**config.mk**
```make
export PLATFORM = ihp-sg13g2
export DESIGN_NAME = alu_arbiter
export DESIGN_NICKNAME = d
export VERILOG_FILES = /design/src/rtl/alu_arbiter.sv
export SDC_FILE = /design/constraint.sdc
export NUM_CORES = 1
export LEC_CHECK = 0
export BUFFER_PORTS_ARGS = -buffer_cell sg13g2_buf_2
export CAP_MARGIN = 0
export CELL_PAD_IN_SITES_DETAIL_PLACEMENT = 0
export CELL_PAD_IN_SITES_GLOBAL_PLACEMENT = 1
export CORE_MARGIN = 20
export CORE_UTILIZATION = 33
export CTS_CLUSTER_SIZE = 8
export DETAILED_ROUTE_END_ITERATION = 10
export PLACE_DENSITY = 0.86
export RECOVER_POWER = 50
export REMOVE_ABC_BUFFERS = 1
export SETUP_SLACK_MARGIN = 0.05
export SYNTH_ARGS = -nofsm -noshare
export SYNTH_HDL_FRONTEND = slang
export SYNTH_SLANG_ARGS = --single-unit
```
**constraint.sdc**
```tcl
create_clock -name CLK -period 2.3 [get_ports CLK]
set_clock_uncertainty 0.05 [all_clocks]
set_input_delay 0.23 -clock CLK [delete_from_list [all_inputs] [get_ports CLK]]
set_output_delay 0.23 -clock CLK [all_outputs]
set_load 0.03 [all_outputs]
```
**src/rtl/alu_arbiter.sv**
```systemverilog
// Round-robin valid/ready arbiter sharing one combinational Alu between two requesters.
// Holds a lock for division chains, owns the DI feedback register and registers results.
module alu_arbiter #(
  parameter int WIDTH    = 32,
  parameter int LOCK_MAX = 34
) (
  input  logic             CLK,
  input  logic             RST_N,
  input  logic             REQ_VALID0,
  input  logic             REQ_VALID1,
  output logic             REQ_READY0,
  output logic             REQ_READY1,
  input  logic [3:0]       REQ_INST0,
  input  logic [3:0]       REQ_INST1,
  input  logic [WIDTH-1:0] REQ_A0,
  input  logic [WIDTH-1:0] REQ_A1,
  input  logic [WIDTH-1:0] REQ_B0,
  input  logic [WIDTH-1:0] REQ_B1,
  input  logic             REQ_CI0,
  input  logic             REQ_CI1,
  input  logic             REQ_LOCK0,
  input  logic             REQ_LOCK1,
  output logic             RSP_VALID0,
  output logic             RSP_VALID1,
  output logic [WIDTH-1:0] RSP_Z,
  output logic [3:0]       RSP_FLAGS,
  output logic             LOCK_ERR,
  output logic [WIDTH-1:0] ALU_A,
  output logic [WIDTH-1:0] ALU_B,
  output logic [WIDTH-1:0] ALU_DI,
  output logic [3:0]       ALU_INST,
  output logic             ALU_CI,
  output logic             ALU_FIRST,
  input  logic [WIDTH-1:0] ALU_Z,
  input  logic [WIDTH-1:0] ALU_DO,
  input  logic [3:0]       ALU_FLAGS
);

  localparam int LCW = $clog2(LOCK_MAX + 1);
  localparam logic [LCW-1:0] LCNT_ONE = LCW'(1);
  localparam logic [LCW-1:0] LCNT_MAX = LCW'(LOCK_MAX);
  localparam logic [3:0] INST_DIV  = 4'd6;
  localparam logic [3:0] INST_ZERO = 4'd14;

  typedef enum logic [1:0] {
    UNLOCKED = 2'd0,
    LOCK0    = 2'd1,
    LOCK1    = 2'd2
  } state_t;

  state_t           r_state;
  logic             r_last;
  logic             r_chain;
  logic [WIDTH-1:0] r_di;
  logic [LCW-1:0]   r_lcnt;
  logic             r_rsp_valid0;
  logic             r_rsp_valid1;
  logic [WIDTH-1:0] r_rsp_z;
  logic [3:0]       r_rsp_flags;
  logic             r_lock_err;

  logic             w_gnt0;
  logic             w_gnt1;
  logic             w_xfer;
  logic             w_lock;
  logic [LCW-1:0]   w_lcnt_inc;
  logic             w_force;
  logic             w_keep_lock;

  // Grant selection: depends only on registered state and the VALIDs.
  always_comb begin
    w_gnt0 = 1'b0;
    w_gnt1 = 1'b0;
    case (r_state)
      UNLOCKED: begin
        w_gnt0 = REQ_VALID0 && (!REQ_VALID1 || r_last);
        w_gnt1 = REQ_VALID1 && (!REQ_VALID0 || !r_last);
      end
      LOCK0: begin
        w_gnt0 = REQ_VALID0;
        w_gnt1 = 1'b0;
      end
      LOCK1: begin
        w_gnt0 = 1'b0;
        w_gnt1 = REQ_VALID1;
      end
      default: begin
        w_gnt0 = 1'b0;
        w_gnt1 = 1'b0;
      end
    endcase
  end

  // Alu operand mux; an idle Alu is parked on the zero instruction.
  always_comb begin
    ALU_A    = '0;
    ALU_B    = '0;
    ALU_INST = INST_ZERO;
    ALU_CI   = 1'b0;
    w_lock   = 1'b0;
    if (w_gnt0) begin
      ALU_A    = REQ_A0;
      ALU_B    = REQ_B0;
      ALU_INST = REQ_INST0;
      ALU_CI   = REQ_CI0;
      w_lock   = REQ_LOCK0;
    end else if (w_gnt1) begin
      ALU_A    = REQ_A1;
      ALU_B    = REQ_B1;
      ALU_INST = REQ_INST1;
      ALU_CI   = REQ_CI1;
      w_lock   = REQ_LOCK1;
    end else begin
      ALU_A    = '0;
      ALU_B    = '0;
      ALU_INST = INST_ZERO;
      ALU_CI   = 1'b0;
      w_lock   = 1'b0;
    end
  end

  // Lock-beat count restarts at one when a lock is taken from UNLOCKED.
  always_comb begin
    if (r_state == UNLOCKED) begin
      w_lcnt_inc = LCNT_ONE;
    end else begin
      w_lcnt_inc = r_lcnt + LCNT_ONE;
    end
  end

  assign w_xfer      = w_gnt0 || w_gnt1;
  assign w_force     = w_xfer && w_lock && (w_lcnt_inc >= LCNT_MAX);
  assign w_keep_lock = w_lock && !w_force;

  assign REQ_READY0 = w_gnt0;
  assign REQ_READY1 = w_gnt1;
  assign ALU_DI     = r_di;
  assign ALU_FIRST  = (ALU_INST == INST_DIV) && !r_chain;

  // Arbitration state, lock counter and division feedback register.
  always_ff @(posedge CLK or negedge RST_N) begin
    if (!RST_N) begin
      r_state <= UNLOCKED;
      r_last  <= 1'b1;
      r_chain <= 1'b0;
      r_di    <= '0;
      r_lcnt  <= '0;
    end else if (w_xfer) begin
      r_last <= w_gnt1;
      if (ALU_INST == INST_DIV) begin
        r_di    <= ALU_DO;
        r_chain <= w_keep_lock;
      end else begin
        r_chain <= 1'b0;
      end
      if (w_keep_lock) begin
        r_state <= w_gnt1 ? LOCK1 : LOCK0;
        r_lcnt  <= w_lcnt_inc;
      end else begin
        r_state <= UNLOCKED;
        r_lcnt  <= '0;
      end
    end
  end

  // Registered response; Z and flags hold between transfers.
  always_ff @(posedge CLK or negedge RST_N) begin
    if (!RST_N) begin
      r_rsp_valid0 <= 1'b0;
      r_rsp_valid1 <= 1'b0;
      r_rsp_z      <= '0;
      r_rsp_flags  <= 4'd0;
      r_lock_err   <= 1'b0;
    end else begin
      r_rsp_valid0 <= w_gnt0;
      r_rsp_valid1 <= w_gnt1;
      r_lock_err   <= w_force;
      if (w_xfer) begin
        r_rsp_z     <= ALU_Z;
        r_rsp_flags <= ALU_FLAGS;
      end
    end
  end

  assign RSP_VALID0 = r_rsp_valid0;
  assign RSP_VALID1 = r_rsp_valid1;
  assign RSP_Z      = r_rsp_z;
  assign RSP_FLAGS  = r_rsp_flags;
  assign LOCK_ERR   = r_lock_err;

endmodule

```
=== Word level (Yosys, flattened, before mapping) ===
Cells that the tools add are included.

* Bits in registers: 81
* Input port bits: 212
* Word-level logic and storage cells: 48

* Add/subtract/negate cells: 1
* $lt $le $gt $ge: 1
* Equality and inequality tests: 3
* Mux-type cells: 17
* Reduce and logical (&&, ||, !) cells: 16

{| class="wikitable"
|+ Operators with widths
! operator !! count
|-
| $mux 32 || 4
|-
| $mux 6 || 2
|-
| $mux 4 || 2
|-
| $add 6x1->6 const B || 1
|-
| $ge 6x6->1 const B || 1
|-
| $logic_and 1x1->1 || 6
|-
| $logic_not 1->1 || 5
|-
| $mux 1 || 5
|-
| $eq 4x3->1 const B || 1
|-
| $mux 2 || 2
|-
| $pmux 1 s2 || 2
|-
| $logic_or 1x1->1 || 3
|-
| $eq 2x1->1 const B || 1
|-
| $eq 2x2->1 const B || 1
|-
| $logic_not 2->1 || 1
|-
| $reduce_and 2->1 || 1
|}

=== Depth between registers and ports, before layout ===
Gate-level depths: netlist (run 1).

* Word-level depth: 11
* Mapped depth: 8
* Gate-level depth less buffers: 6

=== Worst setup path before layout (run 1) ===
Ideal clock, no wire load.

* Path kind: input-to-output
* Start point: input REQ_VALID0
* End point: output ALU_FIRST
* Data arrival time: 1113 ps
* Data required time: 2020 ps
* Setup slack: 907 ps
* Stages on the path: 8
* Cell sequence: nand2b_1 o21ai_1 inv_2 a22oi_1 o21ai_1 buf_4 buf_8 nor2_1

* Longest elaborated chain between the ends: 8
* Elaborated cells between the ends (all ways): 10

{| class="wikitable"
|+ Ends and longest elaborated chain
! what !! RTL line !! RTL
|-
| from (decl) || 9 || <nowiki>input logic REQ_VALID0,</nowiki>
|-
| $logic_not 1->1 || 77 || <nowiki>w_gnt1 = REQ_VALID1 && (!REQ_VALID0 || !r_last);</nowiki>
|-
| $logic_or 1x1->1 || 77 ||
|-
| $logic_and 1x1->1 || 77 ||
|-
| $pmux 1 s2 || 74 || <nowiki>case (r_state)</nowiki>
|-
| $mux 4 || 107 || <nowiki>end else if (w_gnt1) begin</nowiki>
|-
| $mux 4 (*) || 101 || <nowiki>if (w_gnt0) begin</nowiki>
|-
| $eq 4x3->1 (*) || 138 || <nowiki>assign ALU_FIRST = (ALU_INST == INST_DIV) && !r_chain;</nowiki>
|-
| $logic_and 1x1->1 (*) || 138 ||
|-
| to (decl) || 33 || <nowiki>output logic ALU_FIRST,</nowiki>
|}

Every way passes the cells marked *; elsewhere a longest branch is shown, timed or not.

=== Worst setup path in the final report (run 1) ===
* Start point: register r_state[1]
* End point: output ALU_B[22]

* Longest elaborated chain between the ends: 4
* Elaborated cells between the ends (all ways): 7

{| class="wikitable"
|+ Ends and longest elaborated chain
! what !! RTL line !! RTL
|-
| from (decl) || 51 || <nowiki>state_t r_state;</nowiki>
|-
| from (signal assigned) || 157 || <nowiki>r_state <= w_gnt1 ? LOCK1 : LOCK0;</nowiki>
|-
| $eq 2x2->1 / $logic_not 2->1 (equally long branches) || 74 ||
|-
| $pmux 1 s2 || 74 ||
|-
| $mux 32 || 107 ||
|-
| $mux 32 (*) || 101 ||
|-
| to (decl) || 29 || <nowiki>output logic [WIDTH-1:0] ALU_B,</nowiki>
|}

Marks and branches as above.

==> results of run 1 <==
-- registers in the layout, indices dropped and copies added, names as in the netlist --
register	cells
LOCK_ERR	1
r_last	1
ALU_DI	32
RSP_FLAGS	4
RSP_VALID1	1
r_chain	1
r_state	2
r_lcnt	6
RSP_Z	32
RSP_VALID0	1
-- cells in the final DEF (no fill, tap or decap), types with 5 or more instances in the layout --
cell type  instances
buf_2            283
buf_1            121
inv_1             93
dfrbpq_1          81
a22oi_1           72
mux2_1            68
buf_16            16
nand2_1           14
o21ai_1           11
a21oi_1            6
nor2_1             5
-- per-layer routing --
| metal | up-vias | global-route usage (%) |
|---|---|---|
| Metal2 | 1978 | 21.34 |
| Metal4 | 0 | 0.1261 |
| Metal3 | 105 | 18.20 |
| Metal5 | - | 0 |
| Metal1 | 2214 | - |
-- final cells by class --
type	count	share of cell area (%)
Inverter	79	3.839
Clock buffer	17	6.661
Clock inverter	15	0.7258
Sequential cell	81	35.27
Timing Repair Buffer	404	30.63
Multi-Input combinational cell	201	22.87
-- power by group --
group          internal (mW)  total, mW  switching, mW
Sequential              2.61       2.79          0.176
Clock                   1.06       1.52          0.463
Combinational          0.937       2.60           1.66
Total                   4.61       6.90           2.30
-- through the flow --
step | worst slack [ns] | instances | util (%)
6_report | 0.2483 | 797 | 53.15
5_1_grt | 0.05230 | 797 | 53.15
4_1_cts | 0.2465 | 797 | 53.76
3_5_place_dp | 0.4587 | 765 | 49.84
3_3_place_gp | 0.5110 | 765 | 49.84
2_1_floorplan | -0.5308 | 361 | -
-- cell families (layout without fill, tap and decap cells) --
logic type / after synthesis / in the layout
muxes: 68 / 68
and+or+nand+nor: 43 / 43
DFF: 81 / 81
AOI/OAI and AO/OA: 90 / 90
buffers and inverters: 101 / 515
-- worst max-delay path by stage --
stage,start,to
6_report,r_state[1]$_DFFE_PN0P_,ALU_B[22]
5_1_grt,r_state[1]$_DFFE_PN0P_,ALU_B[22]
4_1_cts,r_state[1]$_DFFE_PN0P_,ALU_B[22]
3_5_place_dp,REQ_VALID0,ALU_A[27]
3_3_place_gp,REQ_VALID0,ALU_DI[29]$_DFFE_PN0P_
2_1_floorplan,REQ_VALID0,ALU_FIRST
-- worst max-delay path, cell delays in order (launching register included) --
cell,delay (ns)
dfrbpq_1,0.20
nand2b_1,0.14
o21ai_1,0.20
inv_2,0.14
buf_1,0.17
buf_1,0.16
buf_1,0.16
a22oi_1,0.12
inv_1,0.06
buf_2,0.12
==> results.txt, run 1 <==
Clock Sink Count: 81
Mapped cell area: 7189 sq um
Tap Count: 0
P_leak: 703.6 nW
Outcome: complete, but fails checks
HP Class: primary input to flop
Seq. cell area: 3968 sq um
Setup Crit Path Kind: flop to output port
DRC viols: 0
Slew Limit Headroom: 80.59%
Commonest cells in the netlist: dfrbpq_1 (81), inv_1 (78), a22oi_1 (72), mux2_1 (68), buf_1 (18)
XOR/XNOR Fraction of Synth Area: 0%
Compound-Gate Fraction of Synth Area: 13.19%
Reg clk slew, reported paths: 0.03 ns
CP Max Fanout: 8
RSZ-0062 raised after global routing: false
Largest net degree at the start of global routing: 17
Share of cells above drive strength 1: 37.77%
Die area: 35190 sq um
Worst setup SP type: flop
DRT Pass-1 Iters: 4
Hold-critical path depth: 2
Multi-input combinational cell area: 2573 sq um
Worst R2R Setup Slack: 0.61 ns
Clk Latency, worst-skew pair: 0.29 ns
Yosys top cell area share: 55.22%
Via count: 4297
Fin Hold WS: 0.07415 ns
Arr. time, crit path: 1.77 ns
Starting Density: 33.96%
Routed len/inst: 33.20 um
Die W: 187.6 um
Synth top area cells: dfrbpq_1 (55%), mux2_1 (17%), a22oi_1 (11%)
Pins over their fanout limit: 1
Peak VDD IR: 0.004079 V
Die Ht: 187.6 um
Seq/Total Area, Yosys: 55.22%
Grt ovf: 0
Global-route wire length before repair: 37650 um
# port buffers: 354
R2R depth: 6
RR Startpoint: r_state[1]$_DFFE_PN0P_
Final nets: 996
Vias per cell: 5.391
Area Growth Syn to Fin: 56.49%
GRT Total Usage: 9.850%
WL final: 26460 um
Slew @ Worst Pin: 0.4866 ns
Largest family of logic cells by synthesized area: multiplexers
WP data required: 2.02 ns
FF+latch count, synth: 81
Max-cap violation count: 0
Reg2Reg Capture Point: ALU_DI[26]$_DFFE_PN0P_
Max Root-Sink Buffers: 2
Fin. max-slew vios: 0
Final estimated routing congestion in global placement: 0.7525
Fmax: 487.4 MHz
Top routing layer used: Metal4
CP Capture Type: output port
Period utilisation layout: 89.20%
Top_reg_cell synth: dfrbpq_1
Simple-Gate Fraction of Synth Area: 5.403%
Synthesized area per cell: 18.77 sq um
Metal3 wire length: 14040 um
Design area: 11250 sq um
Hold endpoint: RSP_Z[21]$_DFFE_PN0P_
Num CTS Buffers: 17
I/O Pins: 355
Shortest period the worst path allows: 2.052 ns
DP HPWL: 23270 um
Power density over the cells: 613.7 nW/um^2
Failing checks: fanout limit
CTS tree: built
Post-cts repair resize count: 0
Post-synthesis mux area share: 17.17%
Final hold viol count: 0
Core box area: 21170 sq um
DRT iter0 DRCs: 247
Detail Route Antenna Nets: 0
Metal4 wire length: 579 um
# H-tree levels: 4
Setup TNS: 0 ns
Area post-placement: 10550 sq um
Final setup violation count: 0
Post-CTS setup buffer count: 0
Ant diodes: 0
Distinct cells, synth: 22
FILL cells: 1204
Number of global-route vias before repair: 4630
Syn Inst Count: 383
Top-count cell post-synth: dfrbpq_1
Min-delay src: ALU_Z[21]
Hold_buf cts: 0
Routed length on Metal2: 11840 um
# rows: 38
Clock root buffer: buf_8
Total power: 6.904 mW
Antenna violations before repair: 0
Synth warn: 1
Cell taking the most area after synthesis: dfrbpq_1
Power figures use the tool's default switching activity.
==> run 2, diff against run 1 <==
--- a/constraint.sdc
+++ b/constraint.sdc
@@ -3,3 +3,3 @@
 set_input_delay 0.23 -clock CLK [delete_from_list [all_inputs] [get_ports CLK]]
 set_output_delay 0.23 -clock CLK [all_outputs]
-set_load 0.03 [all_outputs]
+set_load 0.05 [all_outputs]
==> run 2 against run 1 <==
Against the previous run:
- the flow still finishes with violations (fanout limit)
- power rose by 9.0%
- clock power hardly changed
- combinational power up 24%
- final cell count decreased by 0.13%
- register-to-register slack improved by 0.08 ns
- die area unchanged
- flip-flop and latch count unchanged
- critical path depth did not move
- fmax grew 0.60%
- first-iteration DRC count increased by 17%
- sequential share of layout area about the same
- global-route usage rose by 0.069 points
- largest power group is now combinational logic
==> results.txt, run 2 (synthesis gave the netlist of run 1 again) <==
Routed len/inst: 33.01 um
CP Capture Type: output port
Power density over the cells: 669.1 nW/um^2
Post-route core utilization: 53.14%
Post-CTS setup buffer count: 0
Final estimated routing congestion in global placement: 0.7454
Num CTS Buffers: 17
Arr. time, crit path: 1.76 ns
CP Cell Sequence: nand2b_1, o21ai_1, inv_2, buf_1, buf_1, buf_1, a22oi_1, inv_1, buf_2
Die W: 187.6 um
HP Class: primary input to flop
Setup Crit Path Kind: flop to output port
Slew Limit Headroom: 87.77%
Min-delay src: ALU_Z[20]
Largest net degree at the start of global routing: 17
Number of global-route vias before repair: 4609
Final setup violation count: 0
Max-cap violation count: 0
Most frequent cell on the critical path: buf_1
Final nets: 995
Global-route wire length before repair: 38020 um
CP Buf/Inv Count: 6
Worst setup SP type: flop
Most common cell after layout, fill and taps aside: buf_2
Max Root-Sink Buffers: 2
Max stage delay cell, worst path: dfrbpq_1
Final hold viol count: 0
# port buffers: 354
Shortest period the worst path allows: 2.040 ns
P_leak: 699.7 nW
# H-tree levels: 4
Starting Density: 33.96%
DP HPWL: 23190 um
Post-cts repair resize count: 0
Clock Sink Count: 81
RR Startpoint: r_state[1]$_DFFE_PN0P_
Seq. cell area: 3968 sq um
Fmax: 490.3 MHz
DRT Pass-1 Iters: 4
CP delay by family, top: buffers and inverters
Via count: 4267
Period utilisation layout: 88.68%
Failing checks: fanout limit
Peak VDD IR: 0.009846 V
Most frequent cells in the layout: buf_2 (282), buf_1 (120), inv_1 (93)
Clock root buffer: buf_8
Slew @ Worst Pin: 0.3066 ns
Ant diodes: 0
Hold_buf cts: 0
Tap Count: 0
Grt ovf: 0
DRC viols: 0
Reg clk slew, reported paths: 0.03 ns
CP Max Fanout: 8
I/O Pins: 355
Fin Hold WS: 0.07673 ns
Total power: 7.525 mW
RSZ-0062 raised after global routing: false
WP data required: 2.02 ns
DRT iter0 DRCs: 289
Vias per cell: 5.361
Design area: 11250 sq um
WL final: 26280 um
CTS tree: built
Area Growth Syn to Fin: 56.46%
Multi-input combinational cell area: 2573 sq um
CP max stage delay: 0.20 ns
Core box area: 21170 sq um
Fin. max-slew vios: 0
Share of cells above drive strength 1: 37.81%
Antenna violations before repair: 0
# rows: 38
FILL cells: 1220
Setup TNS: 0 ns
Detail Route Antenna Nets: 0
Critical path startpoint: r_state[1]$_DFFE_PN0P_
Die Ht: 187.6 um
Area post-placement: 10550 sq um
Outcome: complete, but fails checks
Pins over their fanout limit: 1
Clk Latency, worst-skew pair: 0.29 ns
Die area: 35190 sq um
GRT Total Usage: 9.919%
run 2: worst reg2reg max path, stage delays in order (launching register included):
cell and delay [ns]:
dfrbpq_1 0.20, nand2b_1 0.15, o21ai_1 0.19, nor3_1 0.07, o21ai_1 0.20, buf_4 0.20
buf_1 0.22, mux2_1 0.21
run 2: layout make-up:
cell class / instances / share of cell area (%)
flip-flops and latches: 81 / 35.28
clock inverters: 15 / 0.7259
inverters: 79 / 3.839
repair buffers: 403 / 30.62
multi-input cells: 201 / 22.87
clock buffers: 17 / 6.662
run 2: final timing paths:
kind	to	slack (ns)	cells after the start
setup reg to reg	ALU_DI[28]$_DFFE_PN0P_	0.69	7
setup / recovery	ALU_A[27]	0.26	9
min in group asynchronous	r_lcnt[3]$_DFFE_PN0P_	0.18	1
max in group asynchronous	RSP_Z[16]$_DFFE_PN0P_	1.31	4
hold reg to reg	r_chain$_DFFE_PN0P_	0.24	2
hold / removal	RSP_Z[20]$_DFFE_PN0P_	0.08	2
run 2: routing by layer:
layer | GRT usage, % | routed length, um | vias up
Metal5 | 0 | 0 | -
Metal4 | 0.1892 | 657 | 0
Metal3 | 18.55 | 14010 | 119
Metal2 | 21.13 | 11610 | 1934
Metal1 | - | - | 2214
run 2: power by group:
| part | switching (mW) | internal (mW) | total, mW |
|---|---|---|---|
| Sequential | 0.175 | 2.61 | 2.78 |
| Clock | 0.462 | 1.06 | 1.52 |
| Combinational | 2.28 | 0.941 | 3.22 |
run 2: per-stage QoR:
step | std cells | setup slack (ns)
floorplan | 361 | -0.7385
global placement | 764 | 0.6101
detailed placement | 764 | 0.5346
CTS | 796 | 0.2822
global route | 796 | 0.1159
finish | 796 | 0.2605
==> run 3, diff against run 2 <==
Clock period 2.3 ns to 2.4 ns, I/O delays scaled along.
==> run 3 against run 2 <==
Against the previous run:
- highest routed layer is now Metal5
- utilization decreased by 0.077 points
- clock power decreased by 4%
- the run still ends with fanout limit unresolved
- register-to-register slack improved by 0.06 ns
- largest cell class unchanged
- flip-flop and latch count unchanged
==> results.txt, run 3 (synthesis gave the netlist of run 1 again) <==
Outcome: complete, but fails checks
Max-cap violation count: 0
Die Ht: 187.6 um
Largest net degree at the start of global routing: 17
CTS tree: built
Final nets: 993
# H-tree levels: 4
I/O Pins: 355
R2R depth: 8
Power density over the cells: 642.2 nW/um^2
Final hold viol count: 0
Sw Pwr: 2.795 mW
Area post-placement: 10530 sq um
Tap Count: 0
Arr. time, crit path: 1.84 ns
Slew Limit Headroom: 87.40%
Pins over their fanout limit: 1
Worst setup SP type: flop
CP Max Fanout: 8
Critical path startpoint: r_state[1]$_DFFE_PN0P_
Most common cell after layout, fill and taps aside: buf_2
Design area: 11230 sq um
Seq. cell area: 3968 sq um
WP data required: 2.11 ns
Core box area: 21170 sq um
Switching part of the total: 38.76%
DRT iter0 DRCs: 285
Setup Crit Path Kind: flop to output port
Fin. max-slew vios: 0
Reg clk slew, reported paths: 0.03 ns
DRT Pass-1 Iters: 4
P_leak: 714.1 nW
Global-route wire length before repair: 38020 um
Peak VDD IR: 0.009549 V
Vias per cell: 5.364
CP endpoint: ALU_A[25]
Logic pwr share: 42.7%
Antenna violations before repair: 0
Routed len/inst: 33.22 um
Number of global-route vias before repair: 4583
Reg2Reg Capture Point: ALU_DI[6]$_DFFE_PN0P_
DP HPWL: 22990 um
Most frequent cell on the critical path: buf_1
Num CTS Buffers: 17
Slew @ Worst Pin: 0.3159 ns
HP Class: primary input to flop
# port buffers: 354
Clk Latency, worst-skew pair: 0.29 ns
Failing checks: fanout limit
DRC viols: 0
Area Growth Syn to Fin: 56.23%
CP Cell Sequence: nand2b_1, o21ai_1, inv_1, buf_1, buf_1, buf_1, a22oi_1, inv_1, buf_2
Most frequent cells in the layout: buf_2 (286), buf_1 (115), inv_1 (94)
Share of cells above drive strength 1: 38.16%
FILL cells: 1157
WL final: 26380 um
Shortest period the worst path allows: 2.126 ns
CP max stage delay: 0.20 ns
Clock root buffer: buf_8
Post-CTS setup buffer count: 0
Max Root-Sink Buffers: 2
Total power: 7.212 mW
GRT Total Usage: 9.963%
Max stage delay cell, worst path: dfrbpq_1
Grt ovf: 0
Multi-input combinational cell area: 2573 sq um
Clock Sink Count: 81
Clock power share: 20.3%
Starting Density: 33.96%
RSZ-0062 raised after global routing: false
Worst R2R Setup Slack: 0.75 ns
Via count: 4259
Die W: 187.6 um
# rows: 38
Internal power: 4.416 mW
Post-cts repair resize count: 0
Detail Route Antenna Nets: 0
CP Capture Type: output port
Fmax: 470.3 MHz
Setup TNS: 0 ns
Period utilisation layout: 88.60%
Final setup violation count: 0
Final estimated routing congestion in global placement: 0.7427
Die area: 35190 sq um
Ant diodes: 0
Sequential share of power: 37.0%
RR Startpoint: r_state[1]$_DFFE_PN0P_
Hold_buf cts: 0
run 3: changes by cell type in the layout (fill, tap and decap cells not counted):
cell,previous run,this run
buf_1,120,115
buf_2,282,286
buf_4,1,0
inv_1,93,94
inv_2,1,0
run 3: stage by stage:
step	setup WS [ns]	utilization [%]	hold slack, ns	cells
after floorplan	-0.6585	-	0.2134	361
after global placement	0.5940	49.74	0.2259	762
after detailed placement	0.4895	49.74	0.2298	762
after CTS	0.2891	53.67	0.06095	794
after global routing	0.1238	53.06	0.06179	794
final	0.2737	53.06	0.08641	794
run 3: worst min path at each step:
stage                              from                    end  slack, ns  cells after the start
floorplan           r_chain$_DFFE_PN0P_    r_chain$_DFFE_PN0P_       0.21                      2
global placement    r_chain$_DFFE_PN0P_    r_chain$_DFFE_PN0P_       0.23                      2
detailed placement  r_chain$_DFFE_PN0P_    r_chain$_DFFE_PN0P_       0.23                      2
CTS                           ALU_Z[20]  RSP_Z[20]$_DFFE_PN0P_       0.06                      2
global route                  ALU_Z[20]  RSP_Z[20]$_DFFE_PN0P_       0.06                      2
finish                        ALU_Z[21]  RSP_Z[21]$_DFFE_PN0P_       0.09                      2
run 3: final cells by class:
class | count | area share [%]
Clock buffer | 17 | 6.672
Clock inverter | 15 | 0.7270
Inverter | 79 | 3.829
Multi-Input combinational cell | 201 | 22.91
Sequential cell | 81 | 35.33
Timing Repair Buffer | 401 | 30.53
run 3: worst max-delay path, delay by kind of cell (launching register included):
family	cells	cell delay (ns)
flops	1	0.20
simple gates	1	0.15
buf+inv	6	0.84
compound gates	2	0.35
run 3: power groups by stage:
stage | Combinational, mW | Clock [mW] | Sequential [mW]
3_5_place_dp | 3.19 | 0 | 2.69
2_1_floorplan | 1.39 | 0 | 3.42
5_1_grt | 3.25 | 1.55 | 2.72
4_1_cts | 3.20 | 1.49 | 2.68
3_3_place_gp | 3.17 | 0 | 2.67
6_report | 3.08 | 1.46 | 2.67
run 3: per-layer routing:
layer	wire (um)	part of all wire [%]	GRT usage (%)	vias to the layer above
Metal1	-	-	-	2209
Metal2	11650	44	21.31	1948
Metal3	14130	54	18.62	100
Metal4	575	2.2	0.1261	2
Metal5	12	0.045	0	-
